**src/rtl/saturating_requantizer.sv**
```systemverilog
// Two-stage multi-lane requantizer: S1 rounds and arithmetically shifts each lane,
// S2 saturates to the output format; valid/ready with full backpressure and debug counters.
module saturating_requantizer #(
    parameter int IN_WIDTH     = 32,
    parameter int OUT_WIDTH    = 16,
    parameter int NUM_CHANNELS = 4,
    parameter int FRAC_SHIFT   = 8,
    parameter int ROUND_EN     = 1,
    parameter int COUNT_WIDTH  = 16
) (
    input  logic                              clk_in,
    input  logic                              rst_in,
    input  logic                              in_valid_in,
    output logic                              in_ready_out,
    input  logic [NUM_CHANNELS*IN_WIDTH-1:0]  data_in,
    output logic                              out_valid_out,
    input  logic                              out_ready_in,
    output logic [NUM_CHANNELS*OUT_WIDTH-1:0] data_out,
    output logic [NUM_CHANNELS-1:0]           sat_hi_out,
    output logic [NUM_CHANNELS-1:0]           sat_lo_out,
    input  logic                              clear_counts_in,
    output logic [COUNT_WIDTH-1:0]            overflow_count_out,
    output logic [COUNT_WIDTH-1:0]            underflow_count_out
);

    // One guard bit so max positive input plus the rounding constant cannot wrap.
    localparam int S1_W   = IN_WIDTH + 1;
    localparam int RND_SH = (FRAC_SHIFT > 0) ? FRAC_SHIFT - 1 : 0;
    localparam int PC_W   = $clog2(NUM_CHANNELS + 1);

    localparam logic signed [S1_W-1:0] RND_C =
        (ROUND_EN != 0 && FRAC_SHIFT > 0) ? (S1_W'(1) << RND_SH) : '0;
    localparam logic signed [S1_W-1:0] OUT_MAX =
        {{(S1_W-OUT_WIDTH+1){1'b0}}, {(OUT_WIDTH-1){1'b1}}};
    localparam logic signed [S1_W-1:0] OUT_MIN =
        {{(S1_W-OUT_WIDTH+1){1'b1}}, {(OUT_WIDTH-1){1'b0}}};

    typedef struct packed {
        logic                        hi;
        logic                        lo;
        logic signed [OUT_WIDTH-1:0] val;
    } sat_t;

    function automatic logic signed [S1_W-1:0] round_shift(input logic signed [IN_WIDTH-1:0] x);
        logic signed [S1_W-1:0] ext;
        ext = {x[IN_WIDTH-1], x};
        ext = ext + RND_C;
        return ext >>> FRAC_SHIFT;
    endfunction

    function automatic sat_t saturate(input logic signed [S1_W-1:0] v);
        sat_t r;
        r.hi  = 1'b0;
        r.lo  = 1'b0;
        r.val = v[OUT_WIDTH-1:0];
        if (v > OUT_MAX) begin
            r.hi  = 1'b1;
            r.val = OUT_MAX[OUT_WIDTH-1:0];
        end else if (v < OUT_MIN) begin
            r.lo  = 1'b1;
            r.val = OUT_MIN[OUT_WIDTH-1:0];
        end
        return r;
    endfunction

    function automatic logic [PC_W-1:0] popcount(input logic [NUM_CHANNELS-1:0] v);
        logic [PC_W-1:0] n;
        n = '0;
        for (int i = 0; i < NUM_CHANNELS; i++) n = n + PC_W'(v[i]);
        return n;
    endfunction

    function automatic logic [COUNT_WIDTH-1:0] sat_add(input logic [COUNT_WIDTH-1:0] c,
                                                       input logic [PC_W-1:0] n);
        logic [COUNT_WIDTH:0] s;
        s = {1'b0, c} + (COUNT_WIDTH+1)'(n);
        return s[COUNT_WIDTH] ? '1 : s[COUNT_WIDTH-1:0];
    endfunction

    logic                   vld_p1;
    logic signed [S1_W-1:0] lane_p1 [NUM_CHANNELS];
    sat_t                   sat_p1  [NUM_CHANNELS];
    logic                   s1_en, s2_en, out_xfer;

    assign s2_en        = !out_valid_out || out_ready_in;
    assign s1_en        = !vld_p1 || s2_en;
    assign in_ready_out = s1_en;
    assign out_xfer     = out_valid_out && out_ready_in;

    // Stage 1: round and shift
    always_ff @(posedge clk_in or posedge rst_in) begin
        if (rst_in)     vld_p1 <= 1'b0;
        else if (s1_en) vld_p1 <= in_valid_in;
    end

    always_ff @(posedge clk_in) begin
        if (s1_en && in_valid_in) begin
            for (int k = 0; k < NUM_CHANNELS; k++)
                lane_p1[k] <= round_shift(data_in[k*IN_WIDTH +: IN_WIDTH]);
        end
    end

    always_comb begin
        for (int k = 0; k < NUM_CHANNELS; k++) sat_p1[k] = saturate(lane_p1[k]);
    end

    // Stage 2: saturate and register outputs
    always_ff @(posedge clk_in or posedge rst_in) begin
        if (rst_in) begin
            out_valid_out <= 1'b0;
            data_out      <= '0;
            sat_hi_out    <= '0;
            sat_lo_out    <= '0;
        end else if (s2_en) begin
            out_valid_out <= vld_p1;
            if (vld_p1) begin
                for (int k = 0; k < NUM_CHANNELS; k++) begin
                    data_out[k*OUT_WIDTH +: OUT_WIDTH] <= sat_p1[k].val;
                    sat_hi_out[k]                      <= sat_p1[k].hi;
                    sat_lo_out[k]                      <= sat_p1[k].lo;
                end
            end
        end
    end

    // Clear has priority over a same-cycle increment.
    always_ff @(posedge clk_in or posedge rst_in) begin
        if (rst_in) begin
            overflow_count_out  <= '0;
            underflow_count_out <= '0;
        end else if (clear_counts_in) begin
            overflow_count_out  <= '0;
            underflow_count_out <= '0;
        end else if (out_xfer) begin
            overflow_count_out  <= sat_add(overflow_count_out, popcount(sat_hi_out));
            underflow_count_out <= sat_add(underflow_count_out, popcount(sat_lo_out));
        end
    end

endmodule

```
**config.mk**
```make
export PLATFORM = asap7
export DESIGN_NAME = saturating_requantizer
export DESIGN_NICKNAME = d
export VERILOG_FILES = /design/src/rtl/saturating_requantizer.sv
export SDC_FILE = /design/constraint.sdc
export NUM_CORES = 1
export LEC_CHECK = 0
export ABC_CLOCK_PERIOD_IN_PS = 780
export BUFFER_PORTS_ARGS = -buffer_cell BUFx2_ASAP7_75t_R
export CORE_UTILIZATION = 45
export CORNER = BC
export DETAILED_ROUTE_END_ITERATION = 10
export PLACE_DENSITY_LB_ADDON = 0.12
export REMOVE_ABC_BUFFERS = 1
export SLEW_MARGIN = 5
export SYNTH_ARGS = -nofsm -noshare
export SYNTH_HDL_FRONTEND = slang
export SYNTH_SLANG_ARGS = --single-unit
```
**constraint.sdc**
```tcl
# times in ps, capacitances in fF
create_clock -name clk_in -period 780 [get_ports clk_in]
set_input_delay 39 -clock clk_in [delete_from_list [all_inputs] [get_ports clk_in]]
set_output_delay 39 -clock clk_in [all_outputs]
set_load 0.5 [all_outputs]
```
==> results of run 1 <==
[kinds of logic after synthesis]
logic type,Yosys count
XOR/XNOR,70
adder cells (fa/ha/maj),8
other,1
buffers and inverters,188
AO/OA/AOI/OAI,326
AND/OR/NAND/NOR,319
flip-flops,206
[cells in the final DEF (no fill, tap or decap), drive strengths merged]
| cell | Yosys | final |
|---|---|---|
| AND5 | 14 | 14 |
| NOR2 | 24 | 24 |
| AO221 | 1 | 1 |
| OR4 | 27 | 27 |
| AND2 | 18 | 18 |
| OAI22 | 2 | 2 |
| AO21 | 77 | 77 |
| OA21 | 102 | 102 |
| NAND2 | 88 | 88 |
| AND4 | 40 | 40 |
| OA211 | 10 | 10 |
| AO32 | 1 | 1 |
| TIEHI | 1 | 106 |
| DFFASRHQN | 106 | 106 |
| AND3 | 48 | 48 |
| OR3 | 39 | 39 |
| AOI21 | 96 | 96 |
| OAI21 | 15 | 15 |
| OR2 | 7 | 7 |
| FA | 6 | 6 |
| INV | 122 | 123 |
| AOI211 | 18 | 18 |
| NAND3 | 3 | 3 |
| MAJ | 2 | 2 |
| BUF | 66 | 374 |
| XNOR2 | 16 | 16 |
| DFFHQN | 100 | 100 |
| XOR2 | 54 | 54 |
| AOI221 | 4 | 4 |
| NOR3 | 2 | 2 |
| OR5 | 9 | 9 |
[power groups by stage]
stage	logic, mW	clock network [mW]	registers [mW]
3_5_place_dp	0.298	0	0.494
4_1_cts	0.313	0.355	0.486
6_report	0.311	0.348	0.485
5_1_grt	0.329	0.367	0.489
2_1_floorplan	0.221	0	0.491
3_3_place_gp	0.297	0	0.494
[state kept, by name, indices dropped and copies added, names as in the netlist]
| signal | cells |
|---|---|
| vld_p1 | 1 |
| sat_hi_out | 4 |
| out_valid_out | 1 |
| sat_lo_out | 4 |
| underflow_count_out | 16 |
| lane_p1 | 100 |
| overflow_count_out | 16 |
| data_out | 64 |
[area by class of cell]
class	count	area, sq um
fill	1917	156
multi-input combinational	723	79.7
sequential	206	69.3
timing repair buffer	330	24.2
clock buffer	44	6.44
inverter	122	5.37
tie	106	4.64
tap	138	4.02
clock inverter	1	0.0729
[timing repair]
item / in CTS / in global routing
setup buffers: 0 / 0
hold buffers: 109 / 8
endpoints found under the hold margin: 91 / 8
resized for setup: 0 / 0
[through the flow]
stage | setup slack, ps | std cells
4_1_cts | 417 | 1662
6_report | 373 | 1670
3_5_place_dp | 430 | 1508
5_1_grt | 382 | 1670
3_3_place_gp | 432 | 1508
2_1_floorplan | 163 | 1157
[path summary, 6_finish.rpt]
path | start | to | slack [ps] | cells after the start
setup / recovery | vld_p1 | lane_p1[2][6] | 373 | 7
hold / removal | data_in[108] | lane_p1[3][4] | 4 | 3
setup reg to reg | vld_p1 | lane_p1[2][6] | 373 | 7
hold reg to reg | lane_p1[1][31] | lane_p1[1][31] | 35 | 1
max in group asynchronous | rst_in | sat_lo_out[2] | 638 | 4
min in group asynchronous | rst_in | data_out[45] | 8 | 3
[per-layer routing]
layer  share of wire  vias up  GRT usage
M1                 -     4513          -
M2              0.40     6320      0.217
M3              0.47      590      0.181
M4             0.081      170     0.0222
M5             0.049        0     0.0281
M6                 0        0          0
M7                 0        -          0
[tightest hold or removal path: cells and delay by family]
family / cells / cell delay [ps]
AO/OA/AOI/OAI: 1 / 15
XOR/XNOR: 1 / 19
buffers and inverters: 1 / 13
==> key figures, run 1 <==
Final layout
  • Area Overhead vs Synth: 21.4%
  • Nets: 1653
  • Final Core Density: 0.553
  • Share of cells above drive strength 1: 0.387
  • Antenna diode count: 0
  • Final Cell Area: 194 sq um

Setup path
  • Kind of cell adding the most delay to the critical path: simple AND/OR/NAND/NOR gates
  • Worst setup EP type: flop
  • Crit-path max cell delay: 68 ps
  • Worst Path Arrival: 468 ps
  • Critical path class: reg -> reg
  • CP startpoint kind: flop
  • Cell breakdown of the critical path: OR3x1, NAND2x2, BUFx6f, AOI211x1, BUFx2, AOI211x1, BUFx2
  • Critical Path RT: 841 ps
  • Critical-path top delay cell: NAND2x2
  • Crit path max fanout: 105
  • CP bufs+invs: 3

Clocking
  • Root Driver: BUFx4
  • Clk pin slew, worst setup/hold paths: 12 ps
  • H-tree depth: 1
  • Clock Latency Late Sink: 72 ps
  • Clock sink total: 206
  • Clock Tree Buf Depth: 3
  • CTS tree: done
  • Total CTS buffers: 25

Synthesis
  • Post-synthesis adder-cell area fraction: 0.00932
  • Top-area cell type share of the netlist area: 0.252
  • Cell taking the most area after synthesis: DFFASRHQNx1
  • Mean Syn Cell Area: 0.143 sq um
  • FF+latch count, synth: 206
  • Simple-gate area share of the yosys netlist: 0.195
  • Cell count after synthesis: 1118
  • Yosys warns: 1
  • Async set or reset register ratio after synthesis: 0.515
  • Main combinational cell family by area after synthesis: compound AO/OA/AOI/OAI gates
  • Post-synthesis xor/xnor area fraction: 0.0708
  • Cell variety after synth: 39
  • Most instantiated cells after synthesis: INVx1 (121), DFFASRHQNx1 (106), OA21x2 (102)
  • Synth area leaders: DFFASRHQNx1 (25%), DFFHQNx1 (18%), AOI21x1 (7.0%)
  • Mapped Area: 160 sq um
  • Most frequent cell after synthesis: INVx1
  • Compound-Gate Fraction of Synth Area: 0.224
  • Post-synthesis sequential area ratio: 0.435
  • Main flop type after synthesis: DFFASRHQNx1

Floorplan
  • Initial Util: 0.456
  • Die height: 20.8 um
  • Ports: 239
  • Rows: 69
  • Core Region: 350 sq um
  • Width of the die: 20.8 um
  • Die footprint: 434 sq um

Route
  • Routed wl M3: 1560 um
  • Routed vias/inst: 6.94
  • Remaining antenna violation count: 0
  • WL M4: 269 um
  • M2 Routed Length: 1330 um
  • Wirelength per Cell: 1.99 um
  • DRT Wirelength: 3320 um
  • Drt initial violations: 231
  • Vias: 11593
  • DRC: 0
  • TritonRoute pass-1 iters: 4

Timing
  • Max_slew headroom: 0.0558
  • Tmin final: 407 ps
  • Final setup violation count: 0
  • Slew @ Worst Pin: 302 ps
  • Period utilization: 0.522
  • RSZ-0062 raised after global routing: no
  • Achievable Freq: 2460 MHz
  • Worst Clk Skew: 4.88 ps
  • Final hold slack: 4.32 ps
  • Sum Neg Setup Slack: 0 ps
  • Fin. max-slew vios: 0
  • Final hold vios: 0

GRT
  • First-pass GRT wire length: 5290 um
  • Number of global-route vias before repair: 10995
  • Grt ovf: 0
  • GRT Overall Usage: 0.0915
  • Largest net degree at the start of global routing: 106

Placed design
  • Port buffer count: 210
  • GPL Wtd Cong: 0.559
  • Placed cell area: 179 sq um
  • Final HPWL DP: 2280 um

Power and ir drop
  • Tot Pwr: 1.14 mW
  • Static Leakage: 101 nW
  • Switching power: 0.341 mW
  • Comb pwr share: 0.272
  • Clock power frac: 0.304
  • Pwr/cell area: 5910 nW/um^2
  • Worst VDD drop: 1.65 mV
  • P_int: 0.804 mW
  • Flop pwr share: 0.424
  • Switching Share: 0.298

Hold path
  • Worst hold path type: in -> reg

Outcome
  • Status: completed

Job
  • Max cap viols: 0
(Power assumes the default switching activity.)
==> run 2, diff against run 1 <==
--- a/config.mk
+++ b/config.mk
@@ -5,7 +5,8 @@
 export SDC_FILE = /design/constraint.sdc
 export NUM_CORES = 1
 export LEC_CHECK = 0
-export ABC_CLOCK_PERIOD_IN_PS = 780
+export ABC_AREA = 1
+export ABC_CLOCK_PERIOD_IN_PS = 340
 export BUFFER_PORTS_ARGS = -buffer_cell BUFx2_ASAP7_75t_R
 export CORE_UTILIZATION = 45
 export CORNER = BC
==> constraint.sdc (replaced) <==
# times in ps, capacitances in fF
create_clock -name clk_in -period 340 [get_ports clk_in]
set_input_delay 17 -clock clk_in [delete_from_list [all_inputs] [get_ports clk_in]]
set_output_delay 17 -clock clk_in [all_outputs]
set_load 0.5 [all_outputs]
==> run 2 against run 1 <==
  * Via count grew 22%
  * Non-clock buffer count grew 264
  * Global-route usage grew 1.2 points
  * Cell count grew 31%
  * Clock skew shrank 0.23 ps
  * Worst hold slack lost 0.35 ps
  * Power grew 140%
  * Highest routed layer unchanged
==> key figures, run 2 <==
Synthesis
  • Cell count after synthesis: 1360 (was 1118)
  • Yosys warns: 1 (unchanged)
  • Most frequent cell after synthesis: INVx1 (unchanged)
  • Synth area leaders: DFFASRHQNx1 (23%), DFFHQNx1 (17%), INVx1 (6.5%) (was DFFASRHQNx1 (25%), DFFHQNx1 (18%), AOI21x1 (7.0%))
  • Async set or reset register ratio after synthesis: 0.515 (unchanged)
  • Cell taking the most area after synthesis: DFFASRHQNx1 (unchanged)
  • Top-area cell type share of the netlist area: 0.228 (was 0.252)
  • Most instantiated cells after synthesis: INVx1 (260), AO21x1 (111), NAND2x1 (110) (was INVx1 (121), DFFASRHQNx1 (106), OA21x2 (102))
  • Mean Syn Cell Area: 0.129 sq um (was 0.143 sq um)
  • FF+latch count, synth: 206 (unchanged)
  • Mapped Area: 176 sq um (was 160 sq um)
  • Cell variety after synth: 39 (unchanged)
  • Main flop type after synthesis: DFFASRHQNx1 (unchanged)
  • Post-synthesis sequential area ratio: 0.394 (was 0.435)

Clocking
  • Clock Latency Late Sink: 71 ps (was 72 ps)
  • Total CTS buffers: 25 (unchanged)
  • CTS tree: done (unchanged)
  • H-tree depth: 1 (unchanged)
  • Post-CTS sizing: 0 (unchanged)
  • Root Driver: BUFx4 (unchanged)
  • Clock sink total: 206 (unchanged)
  • Clock Tree Buf Depth: 3 (unchanged)
  • # hold bufs at CTS: 364 (was 109)
  • Setup bufs post-CTS: 0 (unchanged)
  • Clk pin slew, worst setup/hold paths: 12 ps (about the same)

Placed design
  • GPL Wtd Cong: 0.564 (was 0.559)
  • Placed cells: 1779 (was 1508)
  • Final HPWL DP: 2780 um (was 2280 um)
  • Pre-CTS WS: 38.5 ps (was 430 ps)
  • Port buffer count: 210 (unchanged)
  • Placed cell area: 197 sq um (was 179 sq um)

GRT
  • Number of global-route vias before repair: 13534 (was 10995)
  • First-pass GRT wire length: 6570 um (was 5290 um)
  • GRT Overall Usage: 0.103 (was 0.0915)
  • Grt ovf: 0 (unchanged)
  • Largest net degree at the start of global routing: 59 (was 106)

Hold path
  • Hold path depth: 6 (was 3)
  • Min-delay src: data_in[22] (was data_in[108])
  • Worst hold path type: in -> reg (unchanged)
  • Hold Path End: lane_p1[0][15] (was lane_p1[3][4])

Timing
  • Period utilization: 0.893 (was 0.522)
  • RSZ-0062 raised after global routing: no (unchanged)
  • Worst Clk Skew: 4.65 ps (was 4.88 ps)
  • Tmin final: 304 ps (was 407 ps)
  • Achievable Freq: 3290 MHz (was 2460 MHz)
  • Max_slew headroom: 0.562 (was 0.0558)
  • Slew @ Worst Pin: 140 ps (was 302 ps)
  • Final setup violation count: 0 (unchanged)
  • Final hold vios: 0 (unchanged)
  • Worst setup margin: 36.2 ps (was 373 ps)
  • Fin. max-slew vios: 0 (unchanged)
  • Sum Neg Setup Slack: 0 ps (unchanged)

Outcome
  • Status: completed (unchanged)

Power and ir drop
  • Static Leakage: 122 nW (was 101 nW)
  • Worst VDD drop: 3.66 mV (was 1.65 mV)
  • Tot Pwr: 2.75 mW (was 1.14 mW)
  • Pwr/cell area: 12000 nW/um^2 (was 5910 nW/um^2)

Route
  • DRC: 0 (unchanged)
  • Routed vias/inst: 6.44 (was 6.94)
  • Remaining antenna violation count: 0 (unchanged)
  • Routed wl M3: 2000 um (was 1560 um)
  • Wirelength per Cell: 1.85 um (was 1.99 um)
  • WL M4: 308 um (was 269 um)
  • M2 Routed Length: 1590 um (was 1330 um)
  • Vias: 14091 (was 11593)
  • Drt initial violations: 216 (was 231)
  • DRT Wirelength: 4040 um (was 3320 um)
  • TritonRoute pass-1 iters: 4 (unchanged)

Job
  • Max cap viols: 0 (unchanged)

Final layout
  • Top flop regs: lane_p1 x100, data_out x64 (unchanged)
  • Max reg flops: 100 (unchanged)
  • Final Cell Area: 230 sq um (was 194 sq um)
  • Non-Filler Instances: 2189 (was 1670)
  • Most used cells in the layout excluding fill and tap cells: BUFx2 (582), INVx1 (259), AO21x1 (111) (was BUFx2 (333), INVx1 (120), DFFASRHQNx1 (106), TIEHIx1 (106), OA21x2 (102))
  • Top reg by flops: lane_p1 (unchanged)
  • Commonest non-fill, non-tap cell in the layout: BUFx2 (unchanged)
  • Antenna diode count: 0 (unchanged)
  • Nets: 2166 (was 1653)
  • Share of cells above drive strength 1: 0.402 (was 0.387)
  • Area Overhead vs Synth: 31.0% (was 21.4%)

Floorplan
  • Die footprint: 474 sq um (was 434 sq um)
  • Core Region: 383 sq um (was 350 sq um)
  • Initial Util: 0.459 (was 0.456)
  • Width of the die: 21.8 um (was 20.8 um)
  • Ports: 239 (unchanged)
  • Die height: 21.8 um (was 20.8 um)
  • Rows: 72 (was 69)

Setup path
  • Worst Path Arrival: 361 ps (was 468 ps)
  • Critical Path RT: 397 ps (was 841 ps)
  • Crit path max fanout: 3 (was 105)
  • Worst R2R Setup Slack: 36 ps (was 373 ps)
  • Worst setup EP type: flop (unchanged)
  • RR Startpoint: sat_lo_out[1] (was vld_p1)
  • Reg2reg path depth: 11 (was 7)
  • Critical path class: reg -> reg (unchanged)
  • Crit path from: sat_lo_out[1] (was vld_p1)
  • RR Endpoint: underflow_count_out[15] (was lane_p1[2][6])
  • CP startpoint kind: flop (unchanged)
## run 2: cell count changes after synthesis, moves of 14 or more
| cell | previous run | this run |
|---|---|---|
| AOI211x1 | 18 | 0 |
| OR4x1 | 27 | 9 |
| NAND2x1 | 88 | 110 |
| NOR2x1 | 24 | 80 |
| AND4x1 | 37 | 17 |
| OR3x1 | 38 | 0 |
| AND2x2 | 18 | 55 |
| OAI21x1 | 15 | 70 |
| XOR2x2 | 49 | 24 |
| INVx1 | 121 | 260 |
| AO22x1 | 0 | 14 |
| AO21x1 | 77 | 111 |
| OA21x2 | 102 | 53 |
| OAI22x1 | 2 | 54 |
## run 2: area by class of cell
cell class / count / area (sq um)
repair buffers: 594 / 43.8
multi-input cells: 830 / 90.3
inverters: 264 / 11.6
tie cells: 106 / 4.64
well taps: 144 / 4.20
clock buffers: 42 / 6.34
clock inverters: 3 / 0.190
flip-flops and latches: 206 / 69.3
fillers: 2128 / 153
## run 2: how the worst max path moves through the flow
stage                         endpoint  slack [ps]  depth (start not counted)
6_report       underflow_count_out[15]          36                         11
5_1_grt        underflow_count_out[15]          24                         11
4_1_cts        underflow_count_out[10]          36                         10
3_5_place_dp   underflow_count_out[10]          38                         10
3_3_place_gp   underflow_count_out[10]          44                         10
2_1_floorplan            lane_p1[0][6]        -163                          7
## run 2: kinds of logic after synthesis
| family | share of synthesized area |
|---|---|
| AOI/OAI and AO/OA | 0.248 |
| xor gates and xnor gates | 0.0366 |
| adders and majority gates | 0.00696 |
| buffers and inverters | 0.0923 |
| DFF | 0.394 |
| other | 0.000249 |
| and+or+nand+nor | 0.222 |
## run 2: through the flow
stage / utilization / hold WS (ps)
after floorplan: - / 17.3
after global placement: 0.515 / 31.8
after detailed placement: 0.515 / 31.6
after CTS: 0.601 / 0.174
after global routing: 0.601 / 0.347
final: 0.601 / 3.97
## run 2: power by group
group          internal, mW  switching (mW)
registers             0.988          0.0883
clock network         0.469           0.339
logic                 0.423           0.447
## run 2: critical path: stages, from the launching register on
cell	delay, ps
DFFASRHQNx1	49
FAx1	46
FAx1	34
FAx1	32
INVx1	9
OR4x1	34
NOR2x1	13
AND3x1	27
NAND2x1	9
NOR2x1	8
OA21x2	16
BUFx2	12
## run 2: routing by layer
| layer | GRT usage | part of all wire |
|---|---|---|
| M2 | 0.239 | 0.39 |
| M3 | 0.217 | 0.50 |
| M4 | 0.0210 | 0.076 |
| M5 | 0.0237 | 0.034 |
| M6 | 0 | 0 |
| M7 | 0 | 0 |
==> run 3, diff against run 2 <==
--- a/config.mk
+++ b/config.mk
@@ -11,6 +11,7 @@
 export CORE_UTILIZATION = 45
 export CORNER = BC
 export DETAILED_ROUTE_END_ITERATION = 10
+export MAX_ROUTING_LAYER = M5
 export PLACE_DENSITY_LB_ADDON = 0.12
 export REMOVE_ABC_BUFFERS = 1
 export SLEW_MARGIN = 5
==> run 3 against run 2 <==
  * Critical path depth is 1 lower
  * Non-clock buffer count is 28 higher
  * Setup slack better by 1.3 ps
  * Sequential share of layout area is 0.26 points lower
  * Combinational power is 2% higher
  * Worst hold slack worse by 0.17 ps
  * Core utilization is 0.52 points higher
  * Register-to-register slack hardly changed
  * Sequential power hardly changed
  * Fmax is 0.43% higher
  * Critical endpoint is now underflow_count_out[10]
  * Largest cell class unchanged
==> key figures, run 3 (synthesis results as in run 2) <==
Clocking
  • Clock Tree Buf Depth: 3 (unchanged)
  • Clock Latency Late Sink: 74 ps (was 71 ps)
  • Total CTS buffers: 26 (was 25)
  • H-tree depth: 1 (unchanged)
  • Clock sink total: 206 (unchanged)
  • Clk pin slew, worst setup/hold paths: 14 ps (was 12 ps)
  • Setup bufs post-CTS: 0 (unchanged)
  • Root Driver: BUFx4 (unchanged)
  • CTS tree: done (unchanged)

Route
  • WL M4: 294 um (was 308 um)
  • TritonRoute pass-1 iters: 4 (unchanged)
  • Wirelength per Cell: 1.84 um (was 1.85 um)
  • Routed vias/inst: 6.45 (was 6.44)
  • Vias: 14309 (was 14091)
  • Routed wl M3: 2030 um (was 2000 um)
  • Drt initial violations: 190 (was 216)
  • Remaining antenna violation count: 0 (unchanged)
  • Top layer in use: M5 (unchanged)
  • M2 Routed Length: 1620 um (was 1590 um)
  • DRC: 0 (unchanged)
  • DRT Wirelength: 4100 um (was 4040 um)

Timing
  • Final hold slack: 3.80 ps (was 3.97 ps)
  • Period utilization: 0.890 (was 0.893)
  • Final hold vios: 0 (unchanged)
  • Max_slew headroom: 0.469 (was 0.562)
  • Worst setup margin: 37.5 ps (was 36.2 ps)
  • Fin. max-slew vios: 0 (unchanged)
  • Final setup violation count: 0 (unchanged)
  • Slew @ Worst Pin: 170 ps (was 140 ps)
  • Sum Neg Setup Slack: 0 ps (unchanged)
  • Achievable Freq: 3310 MHz (was 3290 MHz)
  • RSZ-0062 raised after global routing: no (unchanged)
  • Tmin final: 302 ps (was 304 ps)
  • Worst Clk Skew: 4.58 ps (was 4.65 ps)

Final layout
  • Commonest non-fill, non-tap cell in the layout: BUFx2 (unchanged)
  • Antenna diode count: 0 (unchanged)
  • Max reg flops: 100 (unchanged)
  • Fillers: 2122 (was 2128)
  • Most used cells in the layout excluding fill and tap cells: BUFx2 (610), INVx1 (260), AO21x1 (111) (was BUFx2 (582), INVx1 (259), AO21x1 (111))
  • Area Overhead vs Synth: 32.2% (was 31.0%)
  • Final Cell Area: 232 sq um (was 230 sq um)
  • Top reg by flops: lane_p1 (unchanged)
  • Share of cells above drive strength 1: 0.411 (was 0.402)
  • Nets: 2195 (was 2166)
  • Top flop regs: lane_p1 x100, data_out x64 (unchanged)

Power and ir drop
  • P_int: 1.88 mW (about the same)
  • Flop pwr share: 0.391 (about the same)
  • Static Leakage: 123 nW (was 122 nW)
  • Switching Share: 0.318 (was 0.317)
  • Pwr/cell area: 11800 nW/um^2 (was 12000 nW/um^2)
  • Comb pwr share: 0.322 (was 0.316)
  • Clock power frac: 0.287 (was 0.293)
  • Switching power: 0.876 mW (was 0.874 mW)
  • Worst VDD drop: 3.84 mV (was 3.66 mV)

Setup path
  • CP bufs+invs: 1 (was 2)
  • Crit path max fanout: 3 (unchanged)
  • CP startpoint kind: flop (unchanged)
  • Worst setup EP type: flop (unchanged)
  • Critical Path RT: 398 ps (was 397 ps)
  • Crit-path max cell delay: 49 ps (about the same)
  • Critical path class: reg -> reg (unchanged)
  • Most used cell, CP: FAx1 (unchanged)
  • Cell breakdown of the critical path: FAx1, FAx1, FAx1, INVx1, OR4x1, NOR2x1, AND3x1, XOR2x2, OAI21x1, OAI21x1 (was FAx1, FAx1, FAx1, INVx1, OR4x1, NOR2x1, AND3x1, NAND2x1, NOR2x1, OA21x2, BUFx2)
  • Critical-path top delay cell: DFFASRHQNx1 (unchanged)
  • Kind of cell adding the most delay to the critical path: adder cells (unchanged)
  • Worst Path Arrival: 360 ps (was 361 ps)

Floorplan
  • Die height: 21.8 um (unchanged)
  • Ports: 239 (unchanged)
  • Die footprint: 474 sq um (unchanged)
  • Core Region: 383 sq um (unchanged)
  • Rows: 72 (unchanged)
  • Initial Util: 0.459 (unchanged)
  • Width of the die: 21.8 um (unchanged)

Placed design
  • Placed cell area: 198 sq um (was 197 sq um)
  • Pre-CTS WS: 40.9 ps (was 38.5 ps)
  • Final HPWL DP: 2770 um (was 2780 um)
  • Port buffer count: 210 (unchanged)
  • GPL Wtd Cong: 0.632 (was 0.564)

GRT
  • GRT Overall Usage: 0.134 (was 0.103)
  • First-pass GRT wire length: 6570 um (about the same)
  • Largest net degree at the start of global routing: 86 (was 59)
  • Number of global-route vias before repair: 13585 (was 13534)
  • Grt ovf: 0 (unchanged)

Outcome
  • Status: completed (unchanged)

Hold path
  • Worst hold path type: in -> reg (unchanged)

Job
  • Max cap viols: 0 (unchanged)
run 3: power groups by stage:
stage	combinational (mW)	clock, mW	sequential, mW
after floorplan	0.553	0	1.11
after global placement	0.759	0	1.09
after detailed placement	0.763	0	1.10
after CTS	0.882	0.801	1.08
after global routing	0.935	0.834	1.08
final	0.886	0.789	1.08
run 3: timing repair:
item	4_1_cts	5_1_grt
hold buffers	370	20
gates resized for setup	0	0
hold endpoints to repair	162	14
run 3: final timing paths:
| kind | startpoint | to | slack, ps | cells past startpoint |
|---|---|---|---|---|
| min | data_in[8] | lane_p1[0][0] | 4 | 7 |
| min reg2reg | lane_p1[1][3] | lane_p1[1][3] | 35 | 1 |
| max | sat_lo_out[1] | underflow_count_out[10] | 38 | 10 |
| max reg2reg | sat_lo_out[1] | underflow_count_out[10] | 38 | 10 |
| min in group asynchronous | rst_in | data_out[45] | 8 | 7 |
| max in group asynchronous | rst_in | data_out[38] | 258 | 8 |
run 3: metal layers:
layer	up-vias	GRT usage
M1	5715	-
M2	7782	0.243
M3	654	0.214
M4	158	0.0191
M5	0	0.0262
M6	0	-
M7	-	-
run 3: per-stage QoR:
stage | utilization | power [mW] | cells
global route | 0.607 | 2.85 | 2220
global placement | 0.516 | 1.85 | 1782
detailed placement | 0.516 | 1.86 | 1782
finish | 0.607 | 2.75 | 2220
floorplan | - | 1.66 | 1406
CTS | 0.603 | 2.76 | 2200
run 3: layout make-up:
class / count / area (sq um) / area share
sequential: 206 / 69.3 / 0.298
clock buffer: 46 / 6.40 / 0.0275
tie: 106 / 4.64 / 0.0199
inverter: 264 / 11.6 / 0.0501
clock inverter: 2 / 0.0875 / 0.000376
timing repair buffer: 622 / 45.8 / 0.197
multi-input combinational: 830 / 90.3 / 0.389
tap: 144 / 4.20 / 0.0181
run 3: worst reg2reg max path, delay by kind of cell (launching register included):
family / cells / stage delay [ps]
fa+ha+maj: 3 / 110
xor+xnor: 1 / 28
flops: 1 / 49
simple gates: 3 / 74
compound gates: 2 / 16
buf+inv: 1 / 10
